===== src/rtl/btn_conditioner_pkg.sv =====
// Shared constants for the calc input front end: default synchroniser/debounce
// depths and the op-select bit positions used by the ALU decode.
package btn_conditioner_pkg;

    localparam int BTN_SYNC_STAGES    = 2;
    localparam int BTN_DEBOUNCE_SIM   = 4;
    localparam int BTN_DEBOUNCE_BOARD = 1_000_000;

    localparam int OP_BIT_L = 2;
    localparam int OP_BIT_C = 1;
    localparam int OP_BIT_R = 0;

    typedef struct packed {
        logic btnl;
        logic btnc;
        logic btnr;
    } op_sel_t;

endpackage


===== src/rtl/btn_conditioner_debounce_bit.sv =====
// One button lane: synchroniser chain, run-length counter and stable register.
// rise flags the edge at which the stable value is about to go 0->1.
module debounce_bit
    import btn_conditioner_pkg::*;
#(
    parameter int SYNC_STAGES     = BTN_SYNC_STAGES,
    parameter int DEBOUNCE_CYCLES = BTN_DEBOUNCE_SIM
) (
    input  logic clk,
    input  logic rst,
    input  logic din,
    output logic level,
    output logic rise
);

    localparam int CW = $clog2(DEBOUNCE_CYCLES + 1);
    localparam logic [CW-1:0] CNT_LAST = CW'(DEBOUNCE_CYCLES - 1);

    logic [SYNC_STAGES-1:0] sync_q, sync_d;
    logic [CW-1:0]          cnt_q, cnt_d;
    logic                   stable_q, stable_d;
    logic                   synced;

    // The count only survives while the synced value keeps disagreeing with
    // the stable one; the final increment commits the new value instead.
    always_comb begin
        sync_d   = {sync_q[SYNC_STAGES-2:0], din};
        synced   = sync_q[SYNC_STAGES-1];
        cnt_d    = '0;
        stable_d = stable_q;
        if (synced != stable_q) begin
            if (cnt_q == CNT_LAST) begin
                stable_d = synced;
            end else begin
                cnt_d = cnt_q + CW'(1);
            end
        end
    end

    always_ff @(posedge clk or posedge rst) begin
        if (rst) begin
            sync_q   <= '0;
            cnt_q    <= '0;
            stable_q <= 1'b0;
        end else begin
            sync_q   <= sync_d;
            cnt_q    <= cnt_d;
            stable_q <= stable_d;
        end
    end

    assign level = stable_q;
    assign rise  = stable_d & ~stable_q;

endmodule


===== src/rtl/btn_conditioner.sv =====
// Board-pin front end for calc: debounced op buttons, a one-shot accumulate
// strobe and a switch snapshot frozen at that strobe.
module btn_conditioner
    import btn_conditioner_pkg::*;
#(
    parameter int SYNC_STAGES     = BTN_SYNC_STAGES,
    parameter int DEBOUNCE_CYCLES = BTN_DEBOUNCE_SIM
) (
    input  logic        clk,
    input  logic        btnu,
    input  logic        btnl_in,
    input  logic        btnc_in,
    input  logic        btnr_in,
    input  logic        btnd_in,
    input  logic [15:0] sw_in,
    output logic        btnl,
    output logic        btnc,
    output logic        btnr,
    output logic        btnd_pulse,
    output logic [15:0] sw_q
);

    logic [2:0] op_raw, op_level_v, unused_op_rise;
    op_sel_t    op_level;
    logic       btnd_rise;

    logic [SYNC_STAGES-1:0][15:0] sw_sync_q, sw_sync_d;
    logic [15:0]                  sw_snap_q, sw_snap_d;
    logic                         pulse_q, pulse_d;

    always_comb begin
        op_raw           = '0;
        op_raw[OP_BIT_L] = btnl_in;
        op_raw[OP_BIT_C] = btnc_in;
        op_raw[OP_BIT_R] = btnr_in;
    end

    for (genvar i = 0; i < 3; i++) begin : g_op
        debounce_bit #(
            .SYNC_STAGES    (SYNC_STAGES),
            .DEBOUNCE_CYCLES(DEBOUNCE_CYCLES)
        ) u_op (
            .clk  (clk),
            .rst  (btnu),
            .din  (op_raw[i]),
            .level(op_level_v[i]),
            .rise (unused_op_rise[i])
        );
    end

    debounce_bit #(
        .SYNC_STAGES    (SYNC_STAGES),
        .DEBOUNCE_CYCLES(DEBOUNCE_CYCLES)
    ) u_btnd (
        .clk  (clk),
        .rst  (btnu),
        .din  (btnd_in),
        .level(),
        .rise (btnd_rise)
    );

    // Switches bounce freely; they only need to be settled when the strobe samples them.
    always_comb begin
        sw_sync_d = {sw_sync_q[SYNC_STAGES-2:0], sw_in};
        pulse_d   = btnd_rise;
        sw_snap_d = btnd_rise ? sw_sync_q[SYNC_STAGES-1] : sw_snap_q;
    end

    always_ff @(posedge clk or posedge btnu) begin
        if (btnu) begin
            sw_sync_q <= '0;
            sw_snap_q <= '0;
            pulse_q   <= 1'b0;
        end else begin
            sw_sync_q <= sw_sync_d;
            sw_snap_q <= sw_snap_d;
            pulse_q   <= pulse_d;
        end
    end

    assign op_level   = op_sel_t'(op_level_v);
    assign btnl       = op_level.btnl;
    assign btnc       = op_level.btnc;
    assign btnr       = op_level.btnr;
    assign btnd_pulse = pulse_q;
    assign sw_q       = sw_snap_q;

endmodule


===== config.mk =====
export PLATFORM = ihp-sg13g2
export DESIGN_NAME = btn_conditioner
export DESIGN_NICKNAME = d
export VERILOG_FILES = /design/src/rtl/btn_conditioner_pkg.sv /design/src/rtl/btn_conditioner_debounce_bit.sv /design/src/rtl/btn_conditioner.sv
export SDC_FILE = /design/constraint.sdc
export NUM_CORES = 1
export LEC_CHECK = 0
export ABC_AREA = 1
export BUFFER_PORTS_ARGS = -buffer_cell sg13g2_buf_2
export CAP_MARGIN = 20
export CORE_MARGIN = 18
export CORE_UTILIZATION = 58
export DETAILED_ROUTE_END_ITERATION = 7
export PLACE_DENSITY = 0.85
export SYNTH_ARGS = -nofsm -noshare
export SYNTH_HDL_FRONTEND = slang
export SYNTH_HIERARCHICAL = 1
export SYNTH_SLANG_ARGS = --single-unit

===== constraint.sdc =====
create_clock -name clk -period 2 [get_ports clk]
set_input_delay 0.1 -clock clk [delete_from_list [all_inputs] [get_ports clk]]
set_output_delay 0.1 -clock clk [all_outputs]
set_load 0.05 [all_outputs]

==> results of run 1 <==
final timing paths:
path,startpoint,end
max,u_btnd/cnt_q[0],sw_q[4]
min in group clk,u_btnd/sync_q[0],u_btnd/sync_q[1]
min,btnu,u_btnd/cnt_q[0]
max reg2reg,u_btnd/cnt_q[0],sw_q[4]
min reg2reg,u_btnd/sync_q[0],u_btnd/sync_q[1]
max in group asynchronous,btnu,sw_q[7]
registers in the layout, summed over array words and instances, names as in the netlist:
register	flops
btnd_pulse	1
g_op.u_op/cnt_q	9
g_op.u_op/level	3
g_op.u_op/sync_q	6
sw_q	16
sw_sync_d	16
sw_sync_q	16
u_btnd/cnt_q	3
u_btnd/level	1
u_btnd/sync_q	2
routing by layer:
metal	up-vias	wire length (µm)	GRT usage, %
Metal3	18	2299	8.303
Metal5	-	19	0
Metal4	2	48	0
Metal2	626	3999	17.92
Metal1	813	-	-
per-stage QoR:
stage	utilization [%]	setup slack (ps)	cells	cell area (µm²)	hold slack [ps]
2_1_floorplan	-	835.4	183	4641	132.2
3_3_place_gp	64.58	796.5	233	4986	183.7
3_5_place_dp	64.58	745.6	233	4986	184.2
4_1_cts	74.38	693.9	277	5743	127.0
5_1_grt	74.38	568.6	277	5743	126.1
6_report	74.38	704.2	277	5743	135.0
power groups by stage:
stage / clock network (mW) / registers [mW] / logic [mW]
finish: 0.986 / 2.43 / 0.709
global route: 1.07 / 2.46 / 0.765
CTS: 1.00 / 2.43 / 0.710
detailed placement: 0 / 2.45 / 0.671
global placement: 0 / 2.44 / 0.661
floorplan: 0 / 2.69 / 0.234
worst register-to-register path, delay by kind of cell, from the launching register on:
kind                   cells  stage delay [ps]
buffers and inverters      2              380
DFF                        1              230
and+or+nand+nor            6              570
final cells by class:
class                      instances  area (µm²)  area share [%]
clock buffer                      17       391.9           6.825
clock inverter                     7       38.10          0.6635
inverter                          14       105.2           1.833
multi-input combinational         93       845.5           14.72
sequential                        73        3576           62.27
timing repair buffer              73       785.6           13.68
layout by cell type (no fill, tap or decap):
cell type / count
buf_1: 12
buf_2: 41
buf_4: 1
buf_8: 16
dfrbpq_1: 73
dlygate4sd3_1: 20
inv_1: 20
inv_16: 1
nand2_1: 36
nand2_2: 28
nand3_1: 4
nor2_1: 8
nor2_2: 5
nor3_1: 8
xnor2_1: 4
what timing repair did:
action / 4_1_cts / 5_1_grt
hold endpoints to repair: 20 / 0
setup buffers: 0 / 0
hold buffers: 20 / 0
endpoints found under the setup margin: 0 / 0
==> flow_summary.toml, run 1 <==
[floorplan]
ios = 42
start_util_pct = 60.12
die_w_um = 125.5
dieArea_mm2 = 0.01574
tap_cells = 0
coreArea_mm2 = 0.007720
row_count = 23
die_y_um = 125.5

[routing]
ant_nets = 0
wl_um = 6367
vias = 1459
drtIter0Drc = 82
drtPass1Iterations = 4
viasPerCell = 5.267
drc_errors = 0
wire_per_inst_um = 22.99

[clocking]
cts_tree = "built"
cts_resized = 0
numCtsBuffers = 17
clk_pin_slew_ps = 30
cts_root_buf = "buf_4"
cts_sinks = 73
clock_path_buffers = 2
worstSkewPairLatency_ps = 330
cts_max_level = 4

[worst_setup_path]
critPathKind = "flip-flop to flip-flop"
critPathMaxFanout = 7
cp.required_ps = 2210
path_cells = "nand2_2 -> nor2_2 -> nand2_2 -> nor2_2 -> buf_1 -> buf_1 -> nand2_1 -> nand2_2"
path_depth = 8
worst-path-buf-inv = 2
r2r_cells = 8
start_kind = "flip-flop"
cp-end-kind = "flip-flop"
worst-r2r-setup-slack_ps = 700
cp.arrival_ps = 1500
slowest_delay_ps = 230
path_common_cell = "nand2_2"
cp_top_family = "simple AND/OR/NAND/NOR gates"
slowest_stage = "dfrbpq_1"

[synthesis]
syn-num-nets = 205
synth_warnings = 7
netlist_instances = 183
synth_area_mm2 = 0.004641
postSynthAreaPerCell_um2 = 25.36

[global_routing]
grt_usage_pct = 6.246
grt_pass1_vias = 1625
overflow = 0
grt_max_degree = 17
grt_pass1_wl_um = 10400
antenna_found_initial = 0

[cells_and_area]
antenna_cells = 0
fin_nets = 294
drive_above_1_share_pct = 33.21
fill_cells = 295
synthToLayoutAreaGrowth_pct = 23.73

[power]
p_seq_share_pct = 58.9
swShare_pct = 23.42
p_int_mw = 3.160
p_switching_mw = 0.9666
finalPower_mw = 4.127
p_per_area_mw_per_mm2 = 718.7
ir_worst_vdd_mv = 6.450
p_leak_nw = 174.7
p_comb_share_pct = 17.2
power_frac_clock_pct = 23.9

[sta]
worst_clock_skew_ps = 3.007
finalSetupViolations = 0
fmax_mhz = 771.7
final.setup.tns_ps = 0
max_slew.worst_pin.slew_ps = 264.1
rsz0062_at_grt = "false"
post-route-min-period_ps = 1296
slew_headroom_pct = 89.47
fin_crit_sh_pct = 64.79
fanout_violations = 1
hold_viol = 0
slew_violations = 0

[place]
hpwlAfterDp_um = 4265
routabilityCongestion = 0.4760
portBuffers = 41

[run]
maxCapViolations = 0

[status]
status = "complete, but fails checks"
violations = "fanout limit"

[min_path]
hp-class = "input pin to async pin"
(Power assumes the default switching activity.)
==> inputs of run 2 (changes only) <==
- CORE_UTILIZATION: 58 -> 54
- PLACE_DENSITY: 0.85 -> 0.8
- clock period: 2 -> 1.3 ns (I/O delays scaled with it)
==> run 2 against run 1 <==
  * The flow still finishes with violations (fanout limit)
  * Count of clock-buffer cells in the layout did not move
  * Cell area increased by 0.66%
  * Register-to-register slack got worse by 510 ps
  * Final cell count did not move
  * Non-clock buffer count unchanged
  * Clock power is 53% higher
  * Sequential power is 54% higher
  * Critical path depth down 1
  * Via count decreased by 1.1%
  * Setup slack got worse by 510 ps
  * Critical path type unchanged
  * Critical endpoint is now sw_q[2]
  * Largest power group unchanged
==> flow_summary.toml, run 2 (synthesis gave the netlist of run 1 again) <==
[routing]
viasPerCell = 5.209
ant_nets = 0
wire_per_inst_um = 21.27
drtIter0Drc = 114
vias = 1443
drc_errors = 0
wl_um = 5892
drtPass1Iterations = 4

[sta]
fin_crit_sh_pct = 84.72
worst_clock_skew_ps = 2.882
post-route-min-period_ps = 1101
slew_headroom_pct = 88.92
hold_viol = 0
fmax_mhz = 908.0
rsz0062_at_grt = "false"
slew_violations = 0
fanout_violations = 1
final.setup.tns_ps = 0
finalSetupViolations = 0
max_slew.worst_pin.slew_ps = 277.9

[place]
routabilityCongestion = 0.4830
portBuffers = 41
hpwlAfterDp_um = 4144
place_area_mm2 = 0.005024
dp.cells = 233

[cells_and_area]
fin_nets = 294
seq_area_mm2 = 0.003576
antenna_cells = 0
fill_cells = 371
drive_above_1_share_pct = 35.02
multi_input_area_um2 = 845.5
final_cell_mix = "dfrbpq_1 (73), buf_2 (44), nand2_1 (36)"
synthToLayoutAreaGrowth_pct = 24.55
final_cell_count_no_fill = 277
design_area_mm2 = 0.005781
mostFrequentLayoutCell = "dfrbpq_1"

[global_routing]
antenna_found_initial = 0
grt_usage_pct = 5.462
overflow = 0
grt_max_degree = 17
grt_pass1_wl_um = 9590
grt_pass1_vias = 1572

[run]
maxCapViolations = 0

[clocking]
clock_path_buffers = 2
worstSkewPairLatency_ps = 320
clk_pin_slew_ps = 30
cts_setup_buffers = 0
cts_root_buf = "buf_4"
cts_tree = "built"
cts_sinks = 73
cts_max_level = 4
numCtsBuffers = 17

[status]
violations = "fanout limit"
status = "complete, but fails checks"

[floorplan]
die_w_um = 128.7
die_y_um = 128.7
ios = 42
tap_cells = 0
row_count = 24
start_util_pct = 55.51
dieArea_mm2 = 0.01657
coreArea_mm2 = 0.008361

[worst_setup_path]
r2r-start = "u_btnd/cnt_q[0]"
slowest_stage = "nor2_2"
start_kind = "flip-flop"
critPathMaxFanout = 7
path_common_cell = "nand2_2"
path_depth = 7
r2r_cells = 7
worst-r2r-setup-slack_ps = 200
cp_top_family = "simple AND/OR/NAND/NOR gates"
critPathKind = "flip-flop to flip-flop"
worst-path-buf-inv = 1
cp-end-kind = "flip-flop"
r2r-end = "sw_q[2]"
path_cells = "nand2_2 -> nor2_2 -> nand2_2 -> nor2_2 -> buf_1 -> nand2_1 -> nand2_2"
slowest_delay_ps = 230
cp.required_ps = 1510
cp.arrival_ps = 1310

[min_path]
hp-class = "input pin to async pin"

[power]
p_leak_nw = 208.1
ir_worst_vdd_mv = 6.702
p_per_area_mw_per_mm2 = 1092
## run 2: cell count changes in the layout (fill, tap and decap cells not counted)
cell / delta
buf_2: +3
buf_8: +2
buf_1: -5
## run 2: worst max-delay path by stage
stage / end / slack (ps) / startpoint
finish: sw_q[2] / 200 / u_btnd/cnt_q[0]
CTS: sw_q[2] / 190 / u_btnd/cnt_q[0]
global placement: sw_q[8] / 260 / u_btnd/cnt_q[0]
floorplan: btnd_pulse / 170 / btnu
detailed placement: sw_q[4] / 210 / u_btnd/cnt_q[0]
global route: sw_q[2] / 110 / u_btnd/cnt_q[0]
## run 2: power by group
group          internal [mW]  switching, mW
combinational          0.363          0.705
clock                  0.941          0.566
sequential              3.56          0.172
total                   4.87           1.44
## run 2: cell type report
type / count / share of cell area (%)
multi-input combinational: 93 / 14.63
inverter: 14 / 1.820
timing repair buffer: 73 / 14.25
sequential: 73 / 61.86
clock buffer: 17 / 6.780
clock inverter: 7 / 0.6591
## run 2: routing by layer
metal	GRT usage (%)	routed length, µm	vias to the layer above
Metal4	0	28	0
Metal5	0	0	-
Metal1	-	-	802
Metal3	8.208	2505	8
Metal2	14.39	3357	633
## run 2: stage by stage
stage | hold WS [ps] | setup WS (ps) | utilization [%] | power (mW)
4_1_cts | 92.53 | 188.2 | 69.14 | 6.366
3_3_place_gp | 156.2 | 257.7 | 60.09 | 4.769
2_1_floorplan | 97.23 | 170.4 | - | 4.503
3_5_place_dp | 156.0 | 207.1 | 60.09 | 4.802
6_report | 109.0 | 198.6 | 69.14 | 6.311
5_1_grt | 118.2 | 114.1 | 69.14 | 6.555
## run 2: worst register-to-register path, stage delays in order, from the launching register on
cell and delay [ps]:
dfrbpq_1 220, nand2_2 80, nor2_2 60, nand2_2 60, nor2_2 230, buf_1 200
nand2_1 90, nand2_2 50
## run 2: what timing repair did
| action | 4_1_cts | 5_1_grt |
|---|---|---|
| endpoints found under the setup margin | 0 | 0 |
| hold buffers | 20 | 0 |
| endpoints found under the hold margin | 20 | 0 |
| resized for setup | 0 | 0 |
==> inputs of run 3 (changes only) <==
- clock period: 1.3 -> 1.2 ns (I/O delays scaled with it)
==> run 3 against run 2 <==
  * The flow still finishes with violations (fanout limit)
  * Global-route usage increased by 0.21 points
  * Setup slack got worse by 26 ps
  * Sequential cell count unchanged
  * Non-clock buffer count grew 2
  * Total power increased by 8.5%
  * Cell area up 0.41%
  * Hold slack got worse by 1.6 ps
  * Register-to-register slack worse by 30 ps
  * Combinational power is 8% higher
  * Via count grew 0.97%
  * Sequential share of layout area decreased by 0.25 points
==> flow_summary.toml, run 3 (synthesis gave the netlist of run 1 again) <==
[routing]
ant_nets = 0
drtIter0Drc = 88
drtPass1Iterations = 4
wl_um = 6201
vias = 1457
wire_per_inst_um = 22.23
viasPerCell = 5.222
drc_errors = 0

[clocking]
cts_root_buf = "buf_4"
cts_resized = 0
clk_pin_slew_ps = 30
worstSkewPairLatency_ps = 330
cts_max_level = 4
numCtsBuffers = 17
clock_path_buffers = 2
cts_tree = "built"
cts_sinks = 73

[sta]
fanout_violations = 1
rsz0062_at_grt = "false"
holdWs_ps = 107.4
slew_violations = 0
worst_clock_skew_ps = 4.494
final.setup.tns_ps = 0
hold_viol = 0
max_slew.worst_pin.slew_ps = 214.1
slew_headroom_pct = 91.46
post-route-min-period_ps = 1028
fin_crit_sh_pct = 85.64
finalSetupViolations = 0
fmax_mhz = 973.0

[worst_setup_path]
worst-r2r-setup-slack_ps = 170
start_kind = "flip-flop"
critPathLaunch = "u_btnd/cnt_q[0]"
r2r-start = "u_btnd/cnt_q[0]"
cp.required_ps = 1410
endpoint = "sw_q[15]"
slowest_stage = "dfrbpq_1"
worst-path-buf-inv = 2
critPathMaxFanout = 8
slowest_delay_ps = 220
path_cells = "nand2_2 -> nor2_2 -> nand2_2 -> nor2_2 -> buf_8 -> buf_1 -> nand2_1 -> nand2_2"
critPathKind = "flip-flop to flip-flop"
r2r-end = "sw_q[15]"
path_depth = 8
cp_top_family = "simple AND/OR/NAND/NOR gates"
path_common_cell = "nand2_2"
cp-end-kind = "flip-flop"
cp.arrival_ps = 1240
r2r_cells = 8

[power]
ir_worst_vdd_mv = 8.564
power_frac_clock_pct = 23.9
p_per_area_mw_per_mm2 = 1180
p_leak_nw = 207.9
p_comb_share_pct = 17.0
p_seq_share_pct = 59.1
p_switching_mw = 1.568
swShare_pct = 22.90
p_int_mw = 5.279

[global_routing]
grt_pass1_wl_um = 9828
antenna_found_initial = 0
grt_usage_pct = 5.670
overflow = 0
grt_max_degree = 17
grt_pass1_vias = 1573

[cells_and_area]
synthToLayoutAreaGrowth_pct = 25.06
mostFrequentLayoutCell = "dfrbpq_1"
fin_nets = 296
multi_input_area_um2 = 845.5
seq_area_mm2 = 0.003576
antenna_cells = 0
drive_above_1_share_pct = 35.48
fill_cells = 362
final_cell_mix = "dfrbpq_1 (73), buf_2 (45), nand2_1 (36)"

[place]
portBuffers = 41
routabilityCongestion = 0.4817
hpwlAfterDp_um = 4193

[floorplan]
tap_cells = 0
coreArea_mm2 = 0.008361
dieArea_mm2 = 0.01657
start_util_pct = 55.51
die_y_um = 128.7
die_w_um = 128.7
row_count = 24
ios = 42

[status]
violations = "fanout limit"
status = "complete, but fails checks"

[min_path]
hp-class = "input pin to async pin"

[run]
maxCapViolations = 0
[run 3: cell types whose count changed in the layout (fill, tap and decap cells not counted)]
cell / previous run / this run
buf_4: 1 / 2
buf_2: 44 / 45
[run 3: worst min-delay path by stage]
stage	start	end	cells after the start	slack (ps)
detailed placement	btnr_in	g_op[0].u_op/sync_q[0]	1	150
global placement	btnr_in	g_op[0].u_op/sync_q[0]	1	150
CTS	btnu	g_op[2].u_op/cnt_q[1]	2	100
floorplan	btnr_in	g_op[0].u_op/sync_q[0]	0	90
global route	btnu	g_op[1].u_op/level	2	110
finish	btnu	g_op[1].u_op/level	2	110
[run 3: timing repair]
item	CTS	global route
hold buffers	20	0
endpoints found under the setup margin	0	1
setup buffers	0	1
endpoints found under the hold margin	20	0
[run 3: cell type report]
cell class              instances  area share, %
clock buffers                  17          6.752
clock inverters                 7         0.6565
inverters                      14          1.813
multi-input cells              93          14.57
flip-flops and latches         73          61.61
repair buffers                 75          14.60
[run 3: stage by stage]
stage,power [mW],setup slack (ps),cells,utilization (%),area (µm²)
CTS,6.898,78.43,278,69.14,5781
floorplan,4.879,75.39,183,-,4641
finish,6.847,172.3,279,69.42,5804
detailed placement,5.206,129.3,234,60.09,5024
global placement,5.165,175.8,234,60.09,5024
global route,7.116,100.3,279,69.42,5804
[run 3: layer usage]
| metal | global-route usage, % | routed length, µm | up-vias |
|---|---|---|---|
| Metal4 | 0 | 16 | 0 |
| Metal2 | 15.61 | 3659 | 638 |
| Metal1 | - | - | 811 |
| Metal5 | 0 | 0 | - |
| Metal3 | 8.010 | 2525 | 8 |
[run 3: power by group through the flow]
stage | Sequential, mW | Clock (mW) | Combinational [mW]
2_1_floorplan | 4.49 | 0 | 0.389
3_3_place_gp | 4.06 | 0 | 1.11
3_5_place_dp | 4.08 | 0 | 1.13
4_1_cts | 4.05 | 1.67 | 1.18
5_1_grt | 4.08 | 1.78 | 1.26
6_report | 4.05 | 1.64 | 1.16
